[config.mk]
export PLATFORM = ihp-sg13g2
export DESIGN_NAME = osc_clkdiv
export DESIGN_NICKNAME = d
export VERILOG_FILES = /design/src/rtl/osc_clkdiv.sv
export SDC_FILE = /design/constraint.sdc
export NUM_CORES = 1
export LEC_CHECK = 0
export BUFFER_PORTS_ARGS = -buffer_cell sg13g2_buf_2
export CELL_PAD_IN_SITES_DETAIL_PLACEMENT = 0
export CELL_PAD_IN_SITES_GLOBAL_PLACEMENT = 2
export CORE_MARGIN = 35
export CORE_UTILIZATION = 45
export CTS_BUF_LIST = sg13g2_buf_4
export DETAILED_ROUTE_END_ITERATION = 16
export PLACE_DENSITY_LB_ADDON = 0.1
export SLEW_MARGIN = 20
export SYNTH_ARGS = -nofsm -noshare
export SYNTH_HDL_FRONTEND = slang
export SYNTH_SLANG_ARGS = --single-unit
[constraint.sdc]
create_clock -name CLKM -period 2.75 [get_ports CLKM]
set_input_delay 0.275 -clock CLKM [delete_from_list [all_inputs] [get_ports CLKM]]
set_output_delay 0.275 -clock CLKM [all_outputs]
set_load 0.01 [all_outputs]
[src/rtl/osc_clkdiv.sv]
// osc_clkdiv: start-up sequencer and glitch-free /2../16 clock divider
// fed from the oscillator CLKM output.
module osc_clkdiv #(
  parameter int unsigned STARTUP_CYC = 16,
  parameter logic [1:0]  DIV_RESET   = 2'b00
) (
  input  logic       CLKM,
  input  logic       RSTN,
  input  logic [1:0] DIV_SEL,
  input  logic       DIV_REQ,
  input  logic       ENA,
  output logic       CLKOUT,
  output logic       READY,
  output logic       DIV_ACK
);

  typedef enum logic [1:0] {
    S_WAIT = 2'd0,
    S_RUN  = 2'd1,
    S_PEND = 2'd2
  } state_t;

  state_t     state, state_n;
  logic       phase, phase_n;
  logic [2:0] cnt, cnt_n;
  logic [1:0] cur_sel, cur_n;
  logic [1:0] pend_sel, pend_n;
  logic       ena_q, ena_n;
  logic [7:0] su_cnt, su_n;
  logic       rdy_n;
  logic       ack_n;
  logic       wack, wack_n;
  logic       clk_n;

  logic [2:0] h_m1;
  logic       tgl;
  logic       fall;
  logic       su_done;

  always_comb begin
    h_m1 = 3'd0;
    unique case (cur_sel)
      2'd0: h_m1 = 3'd0;
      2'd1: h_m1 = 3'd1;
      2'd2: h_m1 = 3'd3;
      2'd3: h_m1 = 3'd7;
      default: h_m1 = 3'd0;
    endcase
  end

  assign tgl     = (cnt == h_m1);
  assign fall    = tgl & phase;
  assign su_done = (su_cnt == 8'(STARTUP_CYC - 1));

  always_ff @(posedge CLKM or negedge RSTN) begin
    if (!RSTN) state <= S_WAIT;
    else       state <= state_n;
  end

  always_comb begin
    state_n = state;
    unique case (state)
      S_WAIT: if (su_done) state_n = S_RUN;
      S_RUN:  if (DIV_REQ) state_n = S_PEND;
      S_PEND: if (fall)    state_n = S_RUN;
      default: state_n = S_WAIT;
    endcase
  end

  always_comb begin
    phase_n = phase;
    cnt_n   = cnt;
    cur_n   = cur_sel;
    pend_n  = pend_sel;
    ena_n   = ena_q;
    su_n    = su_cnt;
    rdy_n   = READY;
    ack_n   = wack;
    wack_n  = 1'b0;
    unique case (state)
      S_WAIT: begin
        su_n    = su_cnt + 8'd1;
        phase_n = 1'b0;
        cnt_n   = 3'd0;
        if (DIV_REQ) begin
          cur_n  = DIV_SEL;
          wack_n = 1'b1;
        end
        if (su_done) begin
          rdy_n = 1'b1;
          ena_n = ENA;
        end
      end
      S_RUN, S_PEND: begin
        if (tgl) begin
          phase_n = ~phase;
          cnt_n   = 3'd0;
        end else begin
          cnt_n = cnt + 3'd1;
        end
        if (fall) ena_n = ENA;
        if (state == S_RUN) begin
          if (DIV_REQ) pend_n = DIV_SEL;
        end else if (fall) begin
          cur_n = pend_sel;
          ack_n = 1'b1;
        end else if (DIV_REQ) begin
          pend_n = DIV_SEL;
        end
      end
      default: ;
    endcase
    // falling edge is the only point where ratio or enable may change
    clk_n = phase_n & ena_n;
  end

  always_ff @(posedge CLKM or negedge RSTN) begin
    if (!RSTN) begin
      phase    <= 1'b0;
      cnt      <= 3'd0;
      cur_sel  <= DIV_RESET;
      pend_sel <= DIV_RESET;
      ena_q    <= 1'b0;
      su_cnt   <= 8'd0;
      READY    <= 1'b0;
      DIV_ACK  <= 1'b0;
      wack     <= 1'b0;
      CLKOUT   <= 1'b0;
    end else begin
      phase    <= phase_n;
      cnt      <= cnt_n;
      cur_sel  <= cur_n;
      pend_sel <= pend_n;
      ena_q    <= ena_n;
      su_cnt   <= su_n;
      READY    <= rdy_n;
      DIV_ACK  <= ack_n;
      wack     <= wack_n;
      CLKOUT   <= clk_n;
    end
  end

endmodule

# Word level (Yosys, flattened, before mapping)
# Cells that the tools add are included.
word_totals:
  register_bits: 23
  inputBits: 6
  output_inout_bits: 3
  wordCells: 62
op_classes:
  n_addsub: 2
  eq_ne: 14
  muxes: 24
  bitwise: 3
  n_reduce_logical: 8
ops:
  columns: ["op", "count"]
  rows:
  - ["2-bit 2-to-1 mux", 9]
  - ["2-bit != test (second input constant)", 6]
  - ["3-bit one-hot mux with 4 select lines", 1]
  - ["8-bit by 1-bit adder with 8-bit output (second input constant)", 1]
  - ["8-bit by 4-bit == test with 1-bit output (second input constant)", 1]
  - ["1-bit 2-to-1 mux", 8]
  - ["2-bit == test (second input constant)", 3]
  - ["2-bit one-hot mux with 3 select lines", 1]
  - ["3-bit one-hot mux with 2 select lines", 1]
  - ["2-bit by 1-bit == test with 1-bit output (second input constant)", 2]
  - ["2-bit zero test", 2]
  - ["1-bit one-hot mux with 2 select lines", 2]
  - ["2-bit one-hot mux with 2 select lines", 1]
  - ["2-bit AND reduction", 2]
  - ["4-bit AND reduction", 1]
  - ["3-bit by 1-bit adder with 3-bit output (second input constant)", 1]
  - ["3-bit == test", 1]
  - ["3-bit 2-to-1 mux", 1]
  - ["3-bit AND reduction", 1]
  - ["1-bit bitwise AND", 2]
  - ["2-bit by 1-bit != test with 1-bit output (second input constant)", 1]
  - ["2-bit nonzero test", 1]
  - ["2-bit OR reduction", 1]
  - ["1-bit inverter", 1]

# Longest topological paths before layout
# Gate-level depths: netlist of the first run.
depth:
  ltp_word: 7
  ltp_mapped: 7
  depth_no_buf: 5

# Worst setup path before layout of the first run
# No wires, ideal clock.
synth_path:
  path_type: "flip-flop to flip-flop"
  from: "reg cnt[1]"
  to: "reg cur_sel[0]"
  setup_ps: 138
  t_arrival_ps: 898
  required_ps: 2612
  path_slack_ps: 1713
  path_stages_with_launch: 6
  path_buffers: 0
  period_less_slack_ps: 1037
  path_cell_list: "dfrbpq_1 nor4_2 nand2_2 a21oi_2 mux2_1 a221oi_1"
synth_between:
  elab_chain_cells: 4
synth_lines:
  columns: ["item", "line", "rtl"]
  rows:
  - ["start, declared", "25", "logic [2:0] cnt, cnt_n;"]
  - ["start signal, assigned", "131", "cnt <= cnt_n;"]
  - ["3-bit == test", "51", "assign tgl = (cnt == h_m1);"]
  - ["1-bit bitwise AND", "52", "assign fall = tgl & phase;"]
  - ["2-bit != test (no source line)", null, null]
  - ["4-bit AND reduction (no source line)", null, null]
  - ["end signal, assigned", "132", "cur_sel <= cur_n;"]
  - ["end, declared", "26", "logic [1:0] cur_sel, cur_n;"]
# No other way between the ends.
# A chain may end at the register's enable or synchronous reset.

# Worst setup path after layout of the first run
layout_path:
  from: "reg cnt[0]"
  to: "reg cur_sel[1]"
# Same word-level chain as after synthesis.

==> results of run 1 <==
-- routing by layer --
| layer | up-vias | share of wire | wire, um |
|---|---|---|---|
| Metal5 | - | 0 | 0 |
| Metal4 | 0 | 0.0070 | 26 |
| Metal3 | 10 | 0.46 | 1700 |
| Metal2 | 427 | 0.53 | 1980 |
| Metal1 | 497 | - | - |
-- Yosys cell counts --
cell,instances
buf_2,2
and4_1,1
nor3_2,1
nor2_1,5
xnor2_1,9
a22oi_1,4
mux2_1,6
nand2_1,11
a21oi_1,4
nor4_1,3
or4_1,1
dfrbpq_1,23
nand4_1,4
nor2b_1,5
and2_1,6
buf_1,2
a21o_1,4
xor2_1,2
o21ai_1,8
nand2b_1,2
nor3_1,1
nand3_1,5
nand2_2,2
inv_1,9
a221oi_1,3
nor4_2,1
and3_1,1
buf_8,2
a21oi_2,1
nor2_2,1
-- report_power, final --
| group | internal, W | switching, W | total (W) |
|---|---|---|---|
| registers | 0.000625 | 0.0000729 | 0.000698 |
| logic | 0.000150 | 0.000178 | 0.000328 |
| clock network | 0.0000683 | 0.0000775 | 0.000146 |
| total | 0.000843 | 0.000329 | 0.00117 |
-- worst max-delay path, cell delays in order, from the launching register on --
cell,delay (ns)
dfrbpq_1,0.20
buf_1,0.15
and3_1,0.15
a22oi_1,0.15
a21oi_2,0.15
mux2_1,0.18
a221oi_1,0.12
-- cell type report --
| cell class | count | area (um^2) | share of cell area |
|---|---|---|---|
| multi-input cells | 91 | 1010 | 0.421 |
| repair buffers | 16 | 131 | 0.0546 |
| clock buffers | 5 | 72.6 | 0.0303 |
| clock inverters | 1 | 5.44 | 0.00228 |
| flip-flops and latches | 23 | 1130 | 0.471 |
| inverters | 9 | 49.0 | 0.0205 |
-- state kept, by name (all words and copies together), names as in the netlist --
| signal | count |
|---|---|
| phase | 1 |
| READY | 1 |
| cur_sel | 2 |
| wack | 1 |
| su_cnt | 8 |
| state | 2 |
| pend_sel | 2 |
| ena_q | 1 |
| cnt | 3 |
| DIV_ACK | 1 |
| CLKOUT | 1 |
-- cell usage in the layout (no fill, tap or decap), drive strengths merged, types with 2 or more instances in the layout --
cell,Yosys,layout
dfrbpq,23,23
buf,6,21
a21oi,5,5
a22oi,4,4
xnor2,9,9
nor2,6,6
nand2,13,13
inv,9,10
o21ai,8,8
a21o,4,4
mux2,6,6
nor3,2,2
and2,6,6
nand3,5,5
nor2b,5,5
a221oi,3,3
xor2,2,2
nor4,4,4
nand2b,2,2
nand4,4,4
-- through the flow --
step           worst slack [ns]  utilization  instance area (um^2)
6_report                   1.51        0.498                  2390
5_1_grt                    1.45        0.498                  2390
4_1_cts                    1.52        0.498                  2390
3_5_place_dp               1.55        0.482                  2310
3_3_place_gp               1.56        0.482                  2310
2_1_floorplan              1.71            -                  2260
-- how the worst max path moves through the flow --
stage / from / end / slack [ns] / depth (start not counted)
2_1_floorplan: cnt[1] / cur_sel[0] / 1.71 / 5
3_3_place_gp: cnt[0] / cur_sel[1] / 1.56 / 6
3_5_place_dp: cnt[0] / cur_sel[1] / 1.55 / 6
4_1_cts: cnt[0] / cur_sel[0] / 1.52 / 6
5_1_grt: cnt[0] / cur_sel[0] / 1.45 / 6
6_report: cnt[0] / cur_sel[1] / 1.51 / 6
-- kinds of logic (layout without fill, tap and decap cells) --
logic type	after synthesis	after routing	share of synthesized area
simple gates	50	50	0.211
flops	23	23	0.498
mux	6	6	0.0481
xor+xnor	11	11	0.0706
buf+inv	15	31	0.0569
compound gates	24	24	0.115
==> results.toml, run 1 <==
[cts]
h-tree-depth = 2
cts_setup_buffers = 0
cts_hold_buf = 0
clk_latency_ns = 0.19
clock_path_buffers = 2
clock-sinks = 23
cts_buffers = 5
cts_tree = "done"
cts-resized-gates = 0
clk_pin_slew_ns = 0.05
cts-root-buf = "buf_4"

[global_routing]
grt.metal4_usage = 0
grt_util_all_layers = 0.0264
top_usage_layer = "Metal2"
antenna_found_initial = 0
grt_pass1_wl_um = 5850
metal2_usage = 0.0631
overflow = 0
first_global_vias = 967
metal3_usage = 0.0445
grt_max_degree = 9

[critical_path]
crit_type = "register to register"
r2r_start = "cnt[0]"
cp-start-kind = "register"
worstPathRequired_ns = 2.81
rr_worst_depth = 6
cp_max_fo = 7
cp.arrival_ns = 1.29
timing.rr.end = "cur_sel[1]"
r2r_slack_ns = 1.51
end_kind = "register"

[worst_hold_path]
hold_depth = 1
min_path_type = "register to register"
holdPathEnd = "DIV_ACK"
hold_path_startpoint = "wack"

[floorplan]
die-area_um2 = 19900
fp.coreArea_um2 = 4800
die_x_um = 141
tap_cells = 0
rows = 18
io_pins = 9
initial_core_util = 0.471
fp.dieH_um = 141

[layout]
final_nets = 152
syn_to_final_growth_pct = 5.69
diodes = 0
fillers = 292
stdcell_count = 145
layout-drive-gt1-share = 0.131

[sta]
skew_ns = 0.00669
rsz0062_at_grt = "no"
hold_viol_final = 0
setup_violations = 0
tightest_slew_ns = 0.295
drv_fanout = 0
max_slew_margin = 0.882
tns_ns = 0
layout_worst_path_cycle_share = 0.449
max_freq_mhz = 809
hold-worst-slack_ns = 0.270
finalMaxSlewViolations = 0
final.min_clock_period_ns = 1.24

[detailed_routing]
drt_wl_total_um = 3710
num_vias = 934
drt_iter0_markers = 47
drt_pass1_iterations = 4
ant_nets = 0
viasPerCell = 6.44
drcViolationCount = 0
routedWlPerCell_um = 25.6

[yosys]
synthDistinctLibCells = 30
synth_top_area_cell = "dfrbpq_1"
synthCells = 129
yosys_warnings = 1
synth.area.top_cells = "dfrbpq_1 50%, xnor2_1 5.8%, mux2_1 4.8%, nand2_1 3.5%, o21ai_1 3.2%"
yosysTopAreaCellShare = 0.498
ys_seq_elements = 23
syn_nets = 135
seq_area_frac_synth = 0.498
syn_area_um2 = 2260
syn_area_per_cell_um2 = 17.5

[run_status]
status = "completed"

[power]
p_total_w = 0.00117
vdd_drop_max_v = 0.00245
p_leak_nw = 159
power_density_nw_per_um2 = 490

[placed_design]
hpwl_um = 2720
portBuffers = 8
routabilityCongestion = 0.468
placed_cells = 139

[flow_run]
cap_violations = 0
(Power assumes the default switching activity.)
==> run 2: changes to the inputs <==
CORE_UTILIZATION = 38   (was 45)
clock period = 1.1 ns   (was 2.75 ns; I/O delays follow)
==> run 2 against run 1 <==
Net effect:
- the run now ends with setup timing unresolved
- die area up 9.1%
- via count is 9.0% higher
- cell count rose by 19%
- critical path type unchanged
- critical endpoint is now cur_sel[0]
==> results.toml, run 2 (synthesized netlist as in run 1, its figures left out) <==
[run_status]
status = "finished, violations left"
violations = "setup timing"

[detailed_routing]
routedWlPerCell_um = 23.0
num_vias = 1018
drt_pass1_iterations = 4
viasPerCell = 5.88
ant_nets = 0
drcViolationCount = 0
drt_iter0_markers = 64
drt_wl_total_um = 3980

[layout]
fillers = 347
largest_reg_flops = 8
final_nets = 180
top_register = "su_cnt"
layout-drive-gt1-share = 0.191
final_core_util = 0.478
diodes = 0
final_common_cell = "buf_1"
layout_common_cells = "29 x buf_1, 18 x dfrbpq_1, 13 x buf_2, 11 x nand2_1"
biggestRegsByFlops = "su_cnt (8), cnt (3)"
syn_to_final_growth_pct = 16.4

[floorplan]
die_x_um = 147
io_pins = 9
tap_cells = 0
fp.coreArea_um2 = 5520
initial_core_util = 0.410
rows = 19
fp.dieH_um = 147
die-area_um2 = 21700

[cts]
cts_hold_buf = 0
clock_path_buffers = 2
clk_pin_slew_ns = 0.04
cts_buffers = 5
clock-sinks = 23
cts-root-buf = "buf_4"
cts_tree = "done"
h-tree-depth = 2
clk_latency_ns = 0.19

[sta]
skew_ns = 0.00282
tns_ns = -0.0137
setup_ws_ns = -0.0124
hold-worst-slack_ns = 0.139
finalMaxSlewViolations = 0
rsz0062_at_grt = "yes"
max_slew_margin = 0.904
setup_violations = 2
max_freq_mhz = 899
layout_worst_path_cycle_share = 1.01
drv_fanout = 0
final.min_clock_period_ns = 1.11
tightest_slew_ns = 0.242
hold_viol_final = 0

[critical_path]
cp.arrival_ns = 1.16
timing.rr.end = "cur_sel[0]"
rr_worst_depth = 6
r2r_start = "cnt[1]"
cp-start-kind = "register"
endpoint = "cur_sel[0]"
crit_path_start = "cnt[1]"
end_kind = "register"
r2r_slack_ns = -0.01
crit_type = "register to register"
worstPathRequired_ns = 1.15
cp_max_fo = 5

[placed_design]
portBuffers = 8
post-place-ws_ns = -0.0436
routabilityCongestion = 0.469
hpwl_um = 3060

[power]
vdd_drop_max_v = 0.00912
power_density_nw_per_um2 = 1200
p_leak_nw = 188

[global_routing]
overflow = 0
first_global_vias = 1020
grt_pass1_wl_um = 6280
grt_max_degree = 9
antenna_found_initial = 0
grt_util_all_layers = 0.0255

[worst_hold_path]
min_path_type = "primary input to async pin"

[flow_run]
cap_violations = 0
## run 2: cell types whose count changed in the layout (fill, tap and decap cells not counted)
cell and delta:
dfrbpq_2 +5, buf_2 +5, inv_1 -1, inv_2 +1
a21oi_1 -1, buf_1 +21, dfrbpq_1 -5, buf_4 +2
a21oi_2 +1
## run 2: through the flow
stage,cells,area [um^2],total power (W)
5_1_grt,173,2630,0.00333
3_3_place_gp,158,2460,0.00270
6_report,173,2630,0.00315
2_1_floorplan,129,2260,0.00241
4_1_cts,171,2600,0.00313
3_5_place_dp,158,2460,0.00272
## run 2: power by group
group / internal [W] / switching (W)
clock: 0.000170 / 0.000174
combinational: 0.000538 / 0.000531
sequential: 0.00157 / 0.000167
total: 0.00228 / 0.000872
## run 2: area by class of cell
type | count | area, um^2 | share of cell area
clock buffers | 5 | 72.6 | 0.0275
clock inverters | 1 | 5.44 | 0.00207
inverters | 9 | 50.8 | 0.0193
multi-input cells | 91 | 1010 | 0.384
flip-flops and latches | 23 | 1140 | 0.431
repair buffers | 44 | 357 | 0.136
## run 2: worst min path at each step
| stage | cells past startpoint | from | slack, ns | endpoint |
|---|---|---|---|---|
| floorplan | 0 | RSTN | 0.21 | CLKOUT |
| global placement | 1 | wack | 0.26 | DIV_ACK |
| detailed placement | 1 | wack | 0.26 | DIV_ACK |
| CTS | 1 | RSTN | 0.14 | su_cnt[5] |
| global route | 1 | RSTN | 0.14 | su_cnt[5] |
| finish | 1 | RSTN | 0.14 | su_cnt[5] |
## run 2: routing by layer
layer / routed length [um] / vias up / GRT usage / share of wire
Metal1: - / 557 / - / -
Metal2: 2030 / 442 / 0.0619 / 0.51
Metal3: 1850 / 19 / 0.0422 / 0.47
Metal4: 102 / 0 / 0 / 0.026
Metal5: 0 / - / 0 / 0
## run 2: worst max-delay path, stage by stage, from the launching register on
cell and delay, ns:
dfrbpq_2 0.21, nor4_2 0.18, nand2_2 0.08, buf_2 0.09
a21oi_2 0.10, mux2_1 0.18, a221oi_1 0.12
## run 2: timing repair
item	CTS	global route
pin swaps	4	9
setup endpoints to repair	3	7
setup buffers	7	4
resized for setup	4	6
==> run 3: changes to the inputs <==
CORE_ASPECT_RATIO = 0.8   (was not set)
PLACE_DENSITY = 0.88   (was not set)
PLACE_DENSITY_LB_ADDON = not set   (was 0.1)
==> run 3 against run 2 <==
Net effect:
- the run still ends with setup timing unresolved
- clock power increased by 4%
- non-clock buffer count decreased by 10
- critical path depth decreased by 1
- combinational power about the same
- cell count decreased by 5.8%
- utilization decreased by 0.90 points
- flip-flop and latch count unchanged
- sequential power about the same
- sequential share of layout area increased by 0.79 points
- hold slack improved by 0.0099 ns
- design area decreased by 1.8%
- first-iteration DRC count decreased by 7.8%
- critical endpoint unchanged
==> results.toml, run 3 (synthesized netlist as in run 1, its figures left out) <==
[run_status]
status = "finished, violations left"
violations = "setup timing"

[detailed_routing]
ant_nets = 0
route.metal4.wl_um = 17
num_vias = 1010
drt_pass1_iterations = 4
viasPerCell = 6.20
wl_metal3_um = 1950
routedWlPerCell_um = 24.3
drcViolationCount = 0
drt_wl_total_um = 3960
drt-metal2-wl_um = 1990
drt_iter0_markers = 59

[worst_hold_path]
hold_path_startpoint = "DIV_REQ"
min_path_type = "primary input to register"

[global_routing]
overflow = 0
grt_pass1_wl_um = 6570
first_global_vias = 1104
antenna_found_initial = 0
grt_max_degree = 9
grt_util_all_layers = 0.0259

[layout]
syn_to_final_growth_pct = 14.4
largest_reg_flops = 8
diodes = 0
final_nets = 170
layout-drive-gt1-share = 0.196
top_register = "su_cnt"
final_area_um2 = 2590
final_common_cell = "buf_1"
layout_common_cells = "24 x buf_1, 18 x dfrbpq_1, 10 x inv_1, 10 x nand2_1"
biggestRegsByFlops = "su_cnt (8), cnt (3)"

[cts]
cts_tree = "done"
cts-root-buf = "buf_4"
cts_hold_buf = 0
h-tree-depth = 2
clock_path_buffers = 2
clk_latency_ns = 0.19
cts_buffers = 5
clk_pin_slew_ns = 0.05
clock-sinks = 23

[critical_path]
end_kind = "register"
critPathBufInv = 0
cp-start-kind = "register"
worstPathRequired_ns = 1.15
crit_type = "register to register"
cp_max_fo = 5
cp.arrival_ns = 1.16
r2r_start = "cnt[1]"
slowest_stage = "dfrbpq_2"
crit_chain = "nor3_2 -> a22oi_1 -> a21oi_2 -> mux2_1 -> a221oi_1"
slowest_delay_ns = 0.21
path_delay_family = "compound AO/OA/AOI/OAI gates"
crit_path_start = "cnt[1]"

[sta]
max_freq_mhz = 898
max_slew_margin = 0.917
rsz0062_at_grt = "yes"
tightest_slew_ns = 0.209
drv_fanout = 0
hold_viol_final = 0
setup_violations = 1
layout_worst_path_cycle_share = 1.01
final.min_clock_period_ns = 1.11
setup_ws_ns = -0.0136
finalMaxSlewViolations = 0
skew_ns = 0.00666

[power]
power_density_nw_per_um2 = 1220
power.share.sequential = 0.556
pwr-share-clk = 0.113
power_switching_w = 0.000907
pwr-share-comb = 0.331
swShare = 0.288
p_total_w = 0.00315
vdd_drop_max_v = 0.00841
intPower_w = 0.00224
p_leak_nw = 193

[placed_design]
portBuffers = 8
hpwl_um = 3030
dpl_cell_area_um2 = 2410
routabilityCongestion = 0.477

[floorplan]
tap_cells = 0
initial_core_util = 0.410
die_x_um = 156
io_pins = 9
fp.coreArea_um2 = 5520
rows = 17
die-area_um2 = 21700
fp.dieH_um = 139

[flow_run]
cap_violations = 0
run 3: path summary, 6_finish.rpt:
path	end	slack, ns	depth (start not counted)
setup / recovery	cur_sel[0]	-0.01	5
hold / removal	pend_sel[0]	0.15	3
setup reg to reg	cur_sel[0]	-0.01	5
hold reg to reg	DIV_ACK	0.28	1
max in group asynchronous	su_cnt[6]	0.66	2
min in group asynchronous	cur_sel[0]	0.16	1
run 3: through the flow:
| stage | cells | setup WS [ns] | hold WS, ns | TNS, ns | utilization |
|---|---|---|---|---|---|
| after floorplan | 129 | 0.0635 | 0.207 | 0 | - |
| after global placement | 152 | 0.00816 | 0.260 | 0 | 0.436 |
| after detailed placement | 152 | -0.00151 | 0.257 | -0.00151 | 0.436 |
| after CTS | 162 | 0.00338 | 0.127 | 0 | 0.457 |
| after global routing | 163 | -0.0546 | 0.149 | -0.265 | 0.469 |
| final | 163 | -0.0136 | 0.149 | -0.0136 | 0.469 |
run 3: power groups by stage:
stage	Combinational, W	Clock (W)	Sequential (W)
after floorplan	0.000698	0	0.00171
after global placement	0.000897	0	0.00173
after detailed placement	0.000914	0	0.00174
after CTS	0.000969	0.000366	0.00173
after global routing	0.00115	0.000395	0.00177
final	0.00104	0.000357	0.00175
run 3: timing repair:
action                                  in CTS  in global routing
setup buffers                                4                  4
pin swaps                                    5                 12
gates resized for setup                      4                  8
endpoints found under the setup margin       5                  9
run 3: worst register-to-register path, stage delays in order, from the launching register on:
cell and delay [ns]:
dfrbpq_2 0.21, nor3_2 0.13, a22oi_1 0.15, a21oi_2 0.14
mux2_1 0.19, a221oi_1 0.15
run 3: metal layers:
layer,track usage,part of all wire,up-vias
Metal4,0,0.0043,0
Metal5,0,0,-
Metal3,0.0485,0.49,4
Metal2,0.0558,0.50,469
Metal1,-,-,537
run 3: area by class of cell:
cell class | count | area [um^2]
multi-input combinational | 91 | 1050
timing repair buffer | 34 | 270
inverter | 9 | 49.0
fill | 348 | 2930
clock inverter | 1 | 5.44
clock buffer | 5 | 72.6
sequential | 23 | 1140
